<file path="src/rtl/mem_refill_arbiter.sv">
// mem_refill_arbiter: shares one word-wide main-memory port between an icache
// (block refill) and a dcache (block refill and/or write-back). Each block is
// four 32-bit beats; every beat waits for mem_ack.
//
// Ports:
//   clk, reset                     clock, synchronous active-high reset
//   ic_read, ic_address            icache refill request, block address
//   ic_readdata, ic_busywait       refilled block, icache stall
//   dc_read, dc_write, dc_address  dcache refill / write-back request, block address
//   dc_writedata                   write-back block (word0 in [31:0])
//   dc_readdata, dc_busywait       refilled block, dcache stall
//   mem_read, mem_write            main-memory word strobes
//   mem_address, mem_writedata     word address {block, beat}, write word
//   mem_readdata, mem_ack          read word, beat complete
module mem_refill_arbiter (
  input  logic         clk,
  input  logic         reset,
  input  logic         ic_read,
  input  logic [27:0]  ic_address,
  output logic [127:0] ic_readdata,
  output logic         ic_busywait,
  input  logic         dc_read,
  input  logic         dc_write,
  input  logic [27:0]  dc_address,
  input  logic [127:0] dc_writedata,
  output logic [127:0] dc_readdata,
  output logic         dc_busywait,
  output logic         mem_read,
  output logic         mem_write,
  output logic [29:0]  mem_address,
  output logic [31:0]  mem_writedata,
  input  logic [31:0]  mem_readdata,
  input  logic         mem_ack
);

  localparam int unsigned BlkW  = 28;
  localparam int unsigned WordW = 32;
  localparam int unsigned LineW = 128;
  localparam int unsigned BeatW = 2;

  localparam logic OWN_IC = 1'b0;
  localparam logic OWN_DC = 1'b1;

  typedef enum logic [2:0] {IDLE, IC_RD, DC_WR, DC_RD, DONE} state_e;

  state_e           state_q, state_d;
  logic             owner_q, owner_d;
  logic             last_q, last_d;
  logic             rd_pend_q, rd_pend_d;
  logic [BeatW-1:0] beat_q, beat_d;
  logic [BlkW-1:0]  addr_q, addr_d;
  logic [LineW-1:0] wblk_q, wblk_d;
  logic [LineW-1:0] ic_buf_q, ic_buf_d;
  logic [LineW-1:0] dc_buf_q, dc_buf_d;

  logic ic_req, dc_req, grant_dc, active;
  logic [6:0] word_lsb;

  assign word_lsb = {beat_q, 5'b0};
  assign active   = (state_q == IC_RD) || (state_q == DC_WR) || (state_q == DC_RD);

  // State, owner, beat, captured request and block buffers
  always_ff @(posedge clk) begin
    if (reset) begin
      state_q   <= IDLE;
      owner_q   <= OWN_IC;
      last_q    <= OWN_IC;
      rd_pend_q <= 1'b0;
      beat_q    <= '0;
      addr_q    <= '0;
      wblk_q    <= '0;
      ic_buf_q  <= '0;
      dc_buf_q  <= '0;
    end else begin
      state_q   <= state_d;
      owner_q   <= owner_d;
      last_q    <= last_d;
      rd_pend_q <= rd_pend_d;
      beat_q    <= beat_d;
      addr_q    <= addr_d;
      wblk_q    <= wblk_d;
      ic_buf_q  <= ic_buf_d;
      dc_buf_q  <= dc_buf_d;
    end
  end

  // Arbitration, beat sequencing and buffer fill
  always_comb begin
    state_d   = state_q;
    owner_d   = owner_q;
    last_d    = last_q;
    rd_pend_d = rd_pend_q;
    beat_d    = beat_q;
    addr_d    = addr_q;
    wblk_d    = wblk_q;
    ic_buf_d  = ic_buf_q;
    dc_buf_d  = dc_buf_q;
    ic_req    = ic_read;
    dc_req    = dc_read | dc_write;
    grant_dc  = 1'b0;

    case (state_q)
      IDLE: begin
        if (ic_req || dc_req) begin
          grant_dc = dc_req && (!ic_req || (last_q == OWN_IC));
          // Round-robin memory only moves on a contested decision, so a client
          // served alone does not lose its turn at the next tie.
          if (ic_req && dc_req) last_d = grant_dc;
          owner_d = grant_dc;
          beat_d  = '0;
          if (grant_dc) begin
            addr_d    = dc_address;
            wblk_d    = dc_writedata;
            rd_pend_d = dc_read & dc_write;
            state_d   = dc_write ? DC_WR : DC_RD;
          end else begin
            addr_d  = ic_address;
            state_d = IC_RD;
          end
        end
      end
      IC_RD, DC_WR, DC_RD: begin
        if (mem_ack) begin
          if (state_q == IC_RD) ic_buf_d[word_lsb +: WordW] = mem_readdata;
          if (state_q == DC_RD) dc_buf_d[word_lsb +: WordW] = mem_readdata;
          beat_d = beat_q + BeatW'(1);
          if (beat_q == BeatW'(3)) begin
            if ((state_q == DC_WR) && rd_pend_q) begin
              // Write-back done; refill reuses the address register
              state_d   = DC_RD;
              addr_d    = dc_address;
              rd_pend_d = 1'b0;
            end else begin
              state_d = DONE;
            end
          end
        end
      end
      DONE:    state_d = IDLE;
      default: state_d = IDLE;
    endcase
  end

  assign mem_read      = (state_q == IC_RD) || (state_q == DC_RD);
  assign mem_write     = (state_q == DC_WR);
  assign mem_address   = active ? {addr_q, beat_q} : '0;
  assign mem_writedata = active ? wblk_q[word_lsb +: WordW] : '0;

  assign ic_readdata = ic_buf_q;
  assign dc_readdata = dc_buf_q;

  // Stall released only during the owner's DONE cycle
  assign ic_busywait = ic_read & ~((state_q == DONE) && (owner_q == OWN_IC));
  assign dc_busywait = (dc_read | dc_write) & ~((state_q == DONE) && (owner_q == OWN_DC));

endmodule

</file>
<file path="config.mk">
export PLATFORM = ihp-sg13g2
export DESIGN_NAME = mem_refill_arbiter
export DESIGN_NICKNAME = d
export VERILOG_FILES = /design/src/rtl/mem_refill_arbiter.sv
export SDC_FILE = /design/constraint.sdc
export NUM_CORES = 1
export LEC_CHECK = 0
export ABC_AREA = 1
export BUFFER_PORTS_ARGS = -buffer_cell sg13g2_buf_1
export CAP_MARGIN = 20
export CORE_UTILIZATION = 54
export CTS_CLUSTER_SIZE = 8
export DETAILED_ROUTE_END_ITERATION = 6
export PLACE_DENSITY = 0.9
export SYNTH_ARGS = -nofsm -noshare
export SYNTH_HDL_FRONTEND = slang
export SYNTH_SLANG_ARGS = --single-unit
</file>
<file path="constraint.sdc">
create_clock -name clk -period 1.5 [get_ports clk]
set_clock_uncertainty 0.05 [all_clocks]
set_input_delay 0.075 -clock clk [delete_from_list [all_inputs] [get_ports clk]]
set_output_delay 0.075 -clock clk [all_outputs]
set_load 0.02 [all_outputs]
</file>
Word-level counts from Yosys, hierarchy flattened
Index checks and enable logic that the tools add are counted.
- input port bits: 222
- output and inout port bits: 322
- bits in registers: 420
- add/subtract/negate cells: 2
- reduce and logical (&&, ||, !) cells: 23
- shift operators: 3
- eq/ne operators: 10
- bitwise gates (word level): 8
- multiplexer cells: 26
- operators with widths (operator ; count):
    128-bit bitwise mux ; 2
    28-bit two-way mux ; 5
    32-bit by 9-bit variable shift with 128-bit output, first input constant ; 1
    128-bit by 8-bit variable part select with 32-bit output ; 1
    32-bit by 9-bit variable part select with 128-bit output ; 1
    28-bit one-hot mux with 2 select lines ; 1
    32-bit two-way mux ; 1
    30-bit two-way mux ; 1
    3-bit AND reduction ; 6
    3-bit two-way mux ; 4
    2-bit != test, second input constant ; 5
    7-bit negator with 9-bit output ; 1
    3-bit by 2-bit equality test with 1-bit output, second input constant ; 2
    1-bit two-way mux ; 6
    2-bit two-way mux ; 3
    3-bit one-hot mux with 2 select lines ; 1
    6-bit AND reduction ; 1
    1-bit logical AND ; 5
    1-bit logical OR ; 5
    5-bit AND reduction ; 1
    1-bit NOT ; 4
    2-bit one-hot mux with 2 select lines ; 1
    1-bit AND ; 3
    3-bit by 1-bit equality test with 1-bit output, second input constant ; 1
    other kinds (10) ; 10

Longest topological paths before layout
Gate-level depths: netlist (run 1).
- word-level depth: 6
- gate-level depth with buffers: 12

Least setup slack after synthesis (run 1)
No wires, ideal clock.
- kind: register to register
- start: register state_q[2]
- end: register addr_q[10]
- required time: 1332 ps
- slack: 354 ps
- stages on the path, launching flop included: 13
- data arrival time: 978 ps
- library setup time: 118 ps
- clock period less this slack: 1146 ps
- cell sequence: dfrbpq_1 -> buf_16 -> inv_4 -> nor2b_2 -> buf_8 -> nand2_2 -> nand3_1 -> nor2_2 -> buf_8 -> buf_16 -> nand2_2 -> nand2_1 -> nor2b_2
- longest elaborated chain between the ends: 4
- ends and longest elaborated chain (what ; line ; source):
    start: declaration ; 46 ; state_e state_q, state_d;
    start signal: assignment ; 75 ; state_q <= state_d;
    3-bit by 2-bit equality test with 1-bit output, or another cell as far along ; 102, 128 ;
    3-bit OR reduction or 1-bit logical AND (tied branches) ; 102, 128 ;
    2-bit != test (no line) or 2-bit nonzero test (tied branches) ; - ;
    5-bit AND reduction (no line) ; - ;
    end signal: assignment ; 80 ; addr_q <= addr_d;
    end: declaration ; 51 ; logic [BlkW-1:0] addr_q, addr_d;
Several ways; a longest one is shown, not always the timed one.
A chain may end at the register's enable or synchronous reset.

Worst setup path in the final report (run 1)
- start: input dc_write
- end: register wblk_q[0]
- longest elaborated chain between the ends: 3
- ends and longest elaborated chain (what ; line ; source):
    start: declaration ; 23 ; input logic dc_write,
    1-bit bitwise OR (*) ; 99 ; dc_req = dc_read | dc_write;
    1-bit logical OR or 1-bit logical AND (tied branches) ; 104, 105 ;
    3-bit AND reduction (no line) (*) ; - ;
    end signal: assignment ; 81 ; wblk_q <= wblk_d;
    end: declaration ; 52 ; logic [LineW-1:0] wblk_q, wblk_d;
Mark *: on every way between the ends. The rest lies on a longest branch, timed or not.

==> flow_summary.toml, run 1 <==
[outcome]
status = "complete, but fails checks"
violations = "setup timing"

[sta]
tightestPinTransition_ns = 0.325
setup_viol = 7
max_freq_ghz = 0.628
fin_hold_ws_ns = 0.0321
period_needed_ns = 1.59
setup_slack_ns = -0.0930
hold_viol_final = 0
drv_fanout = 0
min_period_over_period = 1.06
maxSlewViolCount = 0
grt_setup_unrepaired = "true"
max-slew-margin-rel = 0.870

[logic_synthesis]
syn-mean-instance-area_um2 = 17.2
synth_cell_type_count = 27
ys_ff_latch = 420
synth_area_um2 = 36300
synthCells = 2109
yosys_warnings = 1
synth_flop_cell = "dfrbpq_1"
synth_seq_area_share = 0.566

[cts]
cts_tree = "done"
cts_buffers = 62
htreeDepth = 3
clock_latency_ns = 0.35
clkTransAtPathRegs_ns = 0.03
cts-root-buf = "buf_8"
cts.path.max_buffers = 3
cts.sink_count = 420

[layout]
final_common_cell = "buf_1"
mostFrequentLayoutCells = "buf_1 (695), tiehi (420), dfrbpq_1 (415), o21ai_1 (377), a21oi_1 (359)"
syn_to_final_growth_pct = 36.7
fin_area_um2 = 49700
drive_above_1_share = 0.113
fin_cells = 3469
post-route-util = 0.747
n_antenna_cell = 0
fin_nets = 3689

[setup_path]
critical_path_arrival_ns = 1.72
cp_top_family = "buffers and inverters"
cp_max_fo = 8
crit_required_ns = 1.63
crit_slowest_cell = "dlygate4sd3_1"
cpMostUsedCell = "buf_1"
worst_setup_path_end_kind = "flop"
crit_path_cell_trace = "dlygate4sd3_1, buf_1, nor2_1, nor2b_2, nand2_2, buf_4, buf_8, buf_1, o21ai_1, a21oi_1"
crit_type = "input port to flop"
startpoint_type = "input port"
critPathMaxStageDelay_ns = 0.37
path_buf_inv = 5

[floorplanning]
coreArea_um2 = 66500
ios = 544
die_area_um2 = 86700
die_h_um = 294
rows = 68
die_x_um = 294
initial_utilization = 0.546
nWellTaps = 0

[detailed_routing]
drtIter0Drc = 3057
dr_total_vias = 23100
ant_nets = 0
routed_wl_mm = 131
drc = 0
vias_per_cell = 6.66
drtPass1Iterations = 5
wl_per_cell_um = 37.8

[place]
pre_cts_ws_ns = 0.0125
post_dp_cell_area_um2 = 43100
hpwl_mm = 76.8
numPortBuffers = 543
gp_congestion = 0.640
placed_cells = 3211

[grt]
grt_pass1_wl_mm = 176
grt_overflow = 0
groute.usage.overall = 0.182
grt_pass1_vias = 20900
grt_max_degree = 9
antenna_found_initial = 0

[power_and_ir_drop]
p_leak_uw = 1.52
ir_worst_vdd_mv = 11.6
p_per_area_nw_per_um2 = 780

[min_path]
hold_path.class = "input port to flop"

[flow_run]
timing.max_cap.violations = 0
report_power, final:
group	internal, uW	total [uW]	switching, uW
clock network	5840	9400	3560
registers	17900	18800	926
logic	3920	10500	6580
path summary, 6_finish.rpt:
kind | end | cells after the start | slack [ns] | startpoint
max | wblk_q[0] | 10 | -0.09 | dc_write
min reg2reg | dc_readdata[86] | 2 | 0.23 | dc_readdata[86]
min | owner_q | 3 | 0.03 | reset
max reg2reg | wblk_q[0] | 8 | -0.09 | state_q[0]
layer usage:
metal   global-route usage  wire length (um)  vias up
Metal1                   -                 -     9582
Metal2               0.467             59100    10700
Metal3               0.229             45600     2625
Metal4              0.0603             24800      240
Metal5             0.00136              1560        -
cells in the mapped netlist, types with 18 or more instances:
| cell type | instances | share of area |
|---|---|---|
| a22oi_1 | 65 | 0.019 |
| buf_8 | 44 | 0.029 |
| buf_16 | 18 | 0.022 |
| nor2b_1 | 37 | 0.0092 |
| nand2_2 | 50 | 0.015 |
| buf_4 | 38 | 0.015 |
| dfrbpq_1 | 420 | 0.57 |
| nor2b_2 | 21 | 0.0073 |
| o21ai_1 | 377 | 0.094 |
| buf_1 | 43 | 0.0086 |
| nor3_1 | 44 | 0.011 |
| inv_1 | 345 | 0.052 |
| nand2_1 | 60 | 0.012 |
| a21oi_1 | 382 | 0.095 |
| a21oi_2 | 31 | 0.012 |
| buf_2 | 24 | 0.0060 |
| nor2_1 | 88 | 0.018 |
area by class of cell:
type / instances / area, um2
fillers: 2375 / 16800
repair buffers: 1042 / 10300
flip-flops and latches: 420 / 20600
multi-input cells: 1168 / 11000
clock inverters: 1 / 10.9
inverters: 353 / 2000
clock buffers: 65 / 2750
tie cells: 420 / 3050
tightest hold or removal path, cell delays in order:
cell     delay [ns]
buf_1          0.07
buf_1          0.18
a21oi_1        0.07
registers in the layout, summed over array words and instances, names as in the netlist:
register and flops:
addr_q 28, beat_q 2, state_q 3, ic_readdata 128, owner_q 1, dc_readdata 128, rd_pend_q 1, last_q 1
wblk_q 128
cell families (layout without fill, tap and decap cells):
kind of cell	after synthesis	count (layout)	synth area share
and+or+nand+nor	313	313	0.0765
buffers and inverters	520	1461	0.136
other	1	420	0.000200
AOI/OAI and AO/OA	855	855	0.221
DFF	420	420	0.566
per-stage QoR:
stage | TNS (ns) | total power, uW
floorplan | 0 | 24900
global placement | 0 | 26200
detailed placement | 0 | 26600
CTS | -0.00548 | 36300
global route | -1.04 | 39600
finish | -0.200 | 38700
what timing repair did:
item / 4_1_cts / 5_1_grt
pin swaps: 7 / 31
endpoints found under the hold margin: 235 / 2
resized for setup: 72 / 100
setup buffers: 5 / 15
hold buffers: 172 / 2
setup endpoints to repair: 58 / 241
Power figures use the tool's default switching activity.
==> run 2, diff against run 1 <==
--- a/config.mk
+++ b/config.mk
@@ -5,7 +5,6 @@
 export SDC_FILE = /design/constraint.sdc
 export NUM_CORES = 1
 export LEC_CHECK = 0
-export ABC_AREA = 1
 export BUFFER_PORTS_ARGS = -buffer_cell sg13g2_buf_1
 export CAP_MARGIN = 20
 export CORE_UTILIZATION = 54
==> flow_summary.toml, run 2 <==
[outcome]
status = "complete, but fails checks"
violations = "setup timing"

[logic_synthesis]
yosysTopAreaCell = "dfrbpq_1"
syn-mean-instance-area_um2 = 18.0
yosys_warnings = 1
netlist.area_leader.share = 0.554
synth_area_um2 = 37100
synth_seq_area_share = 0.554
synth_flop_cell = "dfrbpq_1"
synthTopCellsByCount = "nand2_1 (644), dfrbpq_1 (420), a21oi_1 (267), nand2_2 (161), a21oi_2 (147)"
synthCells = 2064
synth.area.top_cells = "dfrbpq_1 (55%), nand2_1 (13%), a21oi_1 (6.5%)"
synth_cell_type_count = 35
ys_ff_latch = 420
yosysMostFrequentCell = "nand2_1"

[cts]
cts.sink_count = 420
cts_tree = "done"
clkTransAtPathRegs_ns = 0.03
cts-root-buf = "buf_8"
cts.path.max_buffers = 3
htreeDepth = 3
clock_latency_ns = 0.35
cts_buffers = 62

[setup_path]
reg2reg_from = "last_q"
startpoint_type = "input port"
cpMostUsedCell = "nand2_2"
critical_path_arrival_ns = 1.71
crit_slowest_cell = "dlygate4sd3_1"
worst_setup_path_end_kind = "flop"
crit_path_cell_trace = "dlygate4sd3_1, buf_1, nand2_2, nand2_2, nor4_2, buf_8, buf_4, buf_2, nand2_1, a21oi_1"
cp_top_family = "buffers and inverters"
crit_path_start = "ic_read"
crit_type = "input port to flop"
cp_max_fo = 8
critPathMaxStageDelay_ns = 0.39
r2r_setup_slack_ns = 0.01
crit_required_ns = 1.64
path_buf_inv = 5

[min_path]
hold_path.class = "input port to flop"
min-delay-start = "mem_readdata[16]"

[sta]
max-slew-margin-rel = 0.873
period_needed_ns = 1.56
drv_fanout = 0
max_freq_ghz = 0.639
setup_viol = 8
setup_slack_ns = -0.0645
hold_viol_final = 0
tns_ns = -0.160
tightestPinTransition_ns = 0.317
maxSlewViolCount = 0
min_period_over_period = 1.04

[layout]
multi_input_area_um2 = 13900
final_common_cell = "buf_1"
syn_to_final_growth_pct = 37.4
seqCellArea_um2 = 20600
fin_nets = 3620
mostFrequentLayoutCells = "buf_1 (676), nand2_1 (643), tiehi (420), dfrbpq_1 (415), a21oi_1 (266)"
n_antenna_cell = 0
drive_above_1_share = 0.168
nFillCells = 2514

[grt]
grt_max_degree = 9
groute.usage.overall = 0.171
antenna_found_initial = 0
grt_overflow = 0
grt_pass1_vias = 20600
grt_pass1_wl_mm = 171

[detailed_routing]
routed_wl_mm = 121
wl_per_cell_um = 35.6
drtIter0Drc = 2345
vias_per_cell = 6.31
ant_nets = 0
drtPass1Iterations = 5
dr_total_vias = 21500
drc = 0

[power_and_ir_drop]
p_per_area_nw_per_um2 = 699
p_leak_uw = 1.52
power_uw = 35700
ir_worst_vdd_mv = 11.5

[floorplanning]
coreArea_um2 = 68200
die_h_um = 297
initial_utilization = 0.544
nWellTaps = 0
rows = 69
die_area_um2 = 88300
die_x_um = 297
ios = 544

[flow_run]
timing.max_cap.violations = 0

[place]
numPortBuffers = 543
hpwl_mm = 76.7
gp_congestion = 0.606
[run 2: cell count changes in the layout (fill, tap and decap cells not counted), moves of 37 or more]
cell | before | now
nand2_1 | 58 | 643
o21ai_1 | 377 | 4
inv_1 | 343 | 30
nand2_2 | 52 | 162
a21oi_2 | 54 | 148
a21oi_1 | 359 | 266
nor2_1 | 84 | 5
a22oi_1 | 65 | 5
dlygate4sd3_1 | 174 | 218
and2_1 | 1 | 38
[run 2: area by class of cell]
cell class,count,share of cell area
Clock buffer,65,0.0540
Clock inverter,1,0.000213
Inverter,32,0.00370
Multi-Input combinational cell,1406,0.273
Sequential cell,420,0.404
Tie cell,420,0.0598
Timing Repair Buffer,1056,0.206
[run 2: cells by family after synthesis]
kind of cell,share of synthesized area
simple gates,0.203
compound gates,0.136
flops,0.554
buf+inv,0.0727
mux,0.0338
xor+xnor,0.000391
other cells,0.000195
[run 2: tightest hold or removal path, cell delays in order]
cell and delay, ns:
buf_1 0.20, nand2_1 0.07, a21oi_1 0.05
[run 2: layer usage]
layer,GRT usage,routed length (um)
Metal5,0,185
Metal4,0.0456,17500
Metal3,0.223,45100
Metal2,0.443,58200
[run 2: final timing paths]
check,end,depth (start not counted)
max,wblk_q[119],10
min,dc_readdata[112],3
max reg2reg,wblk_q[119],8
min reg2reg,ic_readdata[125],2
[run 2: power breakdown]
group	switching, uW	internal [uW]	total [uW]
logic	5230	3400	8630
registers	624	17200	17800
clock network	3420	5830	9260
[run 2: timing repair]
item	4_1_cts	5_1_grt
gates resized for setup	40	59
pin swaps	0	8
hold endpoints to repair	321	1
hold buffers	217	1
setup endpoints to repair	52	111
setup buffers	0	10
[run 2: stage by stage]
stage,instances,hold slack [ns],setup WS (ns),utilization,instance area (um2)
floorplan,2483,0.124,0.374,-,40200
global placement,3105,0.192,0.109,0.649,44300
detailed placement,3106,0.194,0.0346,0.649,44300
CTS,3389,0.000417,-0.00925,0.743,50700
global route,3400,0.00282,-0.0945,0.748,51000
finish,3400,0.0450,-0.0645,0.748,51000
==> run 3, diff against run 2 <==
--- a/config.mk
+++ b/config.mk
@@ -6,7 +6,6 @@
 export NUM_CORES = 1
 export LEC_CHECK = 0
 export BUFFER_PORTS_ARGS = -buffer_cell sg13g2_buf_1
-export CAP_MARGIN = 20
 export CORE_UTILIZATION = 54
 export CTS_CLUSTER_SIZE = 8
 export DETAILED_ROUTE_END_ITERATION = 6
==> constraint.sdc (replaced) <==
create_clock -name clk -period 1.7 [get_ports clk]
set_clock_uncertainty 0.05 [all_clocks]
set_input_delay 0.085 -clock clk [delete_from_list [all_inputs] [get_ports clk]]
set_output_delay 0.085 -clock clk [all_outputs]
set_load 0.02 [all_outputs]
==> flow_summary.toml, run 3 (same netlist as run 2, synthesis figures left out) <==
[outcome]
status = "finished, final reports clean"

[layout]
mostFrequentLayoutCells = "buf_1 (734), nand2_1 (644), tiehi (420), dfrbpq_1 (419), a21oi_1 (267)"
post-route-util = 0.736
fin_cells = 3370
syn_to_final_growth_pct = 35.2
drive_above_1_share = 0.141
n_antenna_cell = 0
fin_nets = 3590
final_common_cell = "buf_1"

[detailed_routing]
drtPass1Iterations = 5
ant_nets = 0
drtIter0Drc = 1968
routed_wl_mm = 113
vias_per_cell = 6.11
dr_wl_metal4_mm = 13.3
wl_per_cell_um = 33.6
wl_metal2_mm = 56.4
drc = 0
dr_total_vias = 20600
wl_metal3_mm = 43.4

[cts]
htreeDepth = 3
cts_tree = "done"
clkTransAtPathRegs_ns = 0.03
cts-root-buf = "buf_8"
cts_buffers = 62
clock_latency_ns = 0.34
cts.path.max_buffers = 3
cts.sink_count = 420

[floorplanning]
ios = 544
die_h_um = 297
rows = 69
die_area_um2 = 88300
coreArea_um2 = 68200
die_x_um = 297
nWellTaps = 0
initial_utilization = 0.544

[setup_path]
cp_max_fo = 8
crit_slowest_cell = "dfrbpq_1"
worstRegToRegCells = 8
critical_path_arrival_ns = 1.76
crit_path_cell_trace = "buf_1, nor2_2, and3_1, a22oi_1, buf_2, buf_2, a21oi_1, a221oi_1"
cp.depth = 8
cp_top_family = "buffers and inverters"
startpoint_type = "flop"
path_buf_inv = 3
crit_type = "flop to flop"
worst_setup_path_end_kind = "flop"
crit_required_ns = 1.82
cpMostUsedCell = "buf_2"
critPathMaxStageDelay_ns = 0.23

[sta]
hold_viol_final = 0
max-slew-margin-rel = 0.867
period_needed_ns = 1.64
tns_ns = 0
setup_slack_ns = 0.0601
fin_hold_ws_ns = 0.0207
setup_viol = 0
drv_fanout = 0
max_freq_ghz = 0.610
maxSlewViolCount = 0
min_period_over_period = 0.965
tightestPinTransition_ns = 0.333

[power_and_ir_drop]
p_per_area_nw_per_um2 = 613
ir_worst_vdd_mv = 11.6
p_leak_uw = 1.54

[grt]
antenna_found_initial = 0
grt_max_degree = 9
grt_pass1_vias = 20100
groute.usage.overall = 0.163
grt_pass1_wl_mm = 165
grt_overflow = 0

[place]
placed_cells = 3095
gp_congestion = 0.611
pre_cts_ws_ns = 0.120
numPortBuffers = 543
hpwl_mm = 76.1

[min_path]
hold_depth = 3
hold_path.class = "input port to flop"

[flow_run]
timing.max_cap.violations = 0
## run 3: power breakdown
group	switching [uW]	internal, uW	total (uW)
clock network	2930	5150	8070
logic	4400	2670	7070
registers	497	15100	15600
total	7830	23000	30800
## run 3: layer usage
metal,GRT usage,part of all wire,vias up
Metal1,-,-,9328
Metal2,0.423,0.50,9779
Metal3,0.217,0.38,1448
Metal4,0.0366,0.12,32
Metal5,0,0.0011,-
## run 3: through the flow
| step | instance area (um2) | total power (uW) |
|---|---|---|
| floorplan | 40200 | 20900 |
| finish | 50200 | 30800 |
| global route | 50200 | 31600 |
| detailed placement | 44000 | 21800 |
| global placement | 43900 | 21500 |
| CTS | 50100 | 30100 |
## run 3: final cells by class
cell class              instances  area, um2
repair buffers               1026       9790
fillers                      2655      18000
inverters                      32        189
multi-input cells            1406      13800
tie cells                     420       3050
flip-flops and latches        420      20600
clock inverters                 1       10.9
clock buffers                  65       2750
## run 3: repair_timing
item | in CTS | in global routing
resized for setup | 13 | 16
setup buffers | 2 | 1
hold buffers | 206 | 0
endpoints found under the hold margin | 218 | 0
setup endpoints to repair | 35 | 48
cloned | 0 | 0
pin swaps | 1 | 1
## run 3: final timing paths
kind	from	endpoint	slack, ns
setup / recovery	state_q[0]	addr_q[1]	0.06
hold / removal	mem_readdata[4]	ic_readdata[4]	0.02
setup reg to reg	state_q[0]	addr_q[1]	0.06
hold reg to reg	dc_readdata[104]	dc_readdata[104]	0.25
## run 3: tightest hold or removal path, delay by kind of cell
family	cells	cell delay [ns]
buffers and inverters	1	0.18
AND/OR/NAND/NOR	1	0.07
AO/OA/AOI/OAI	1	0.05
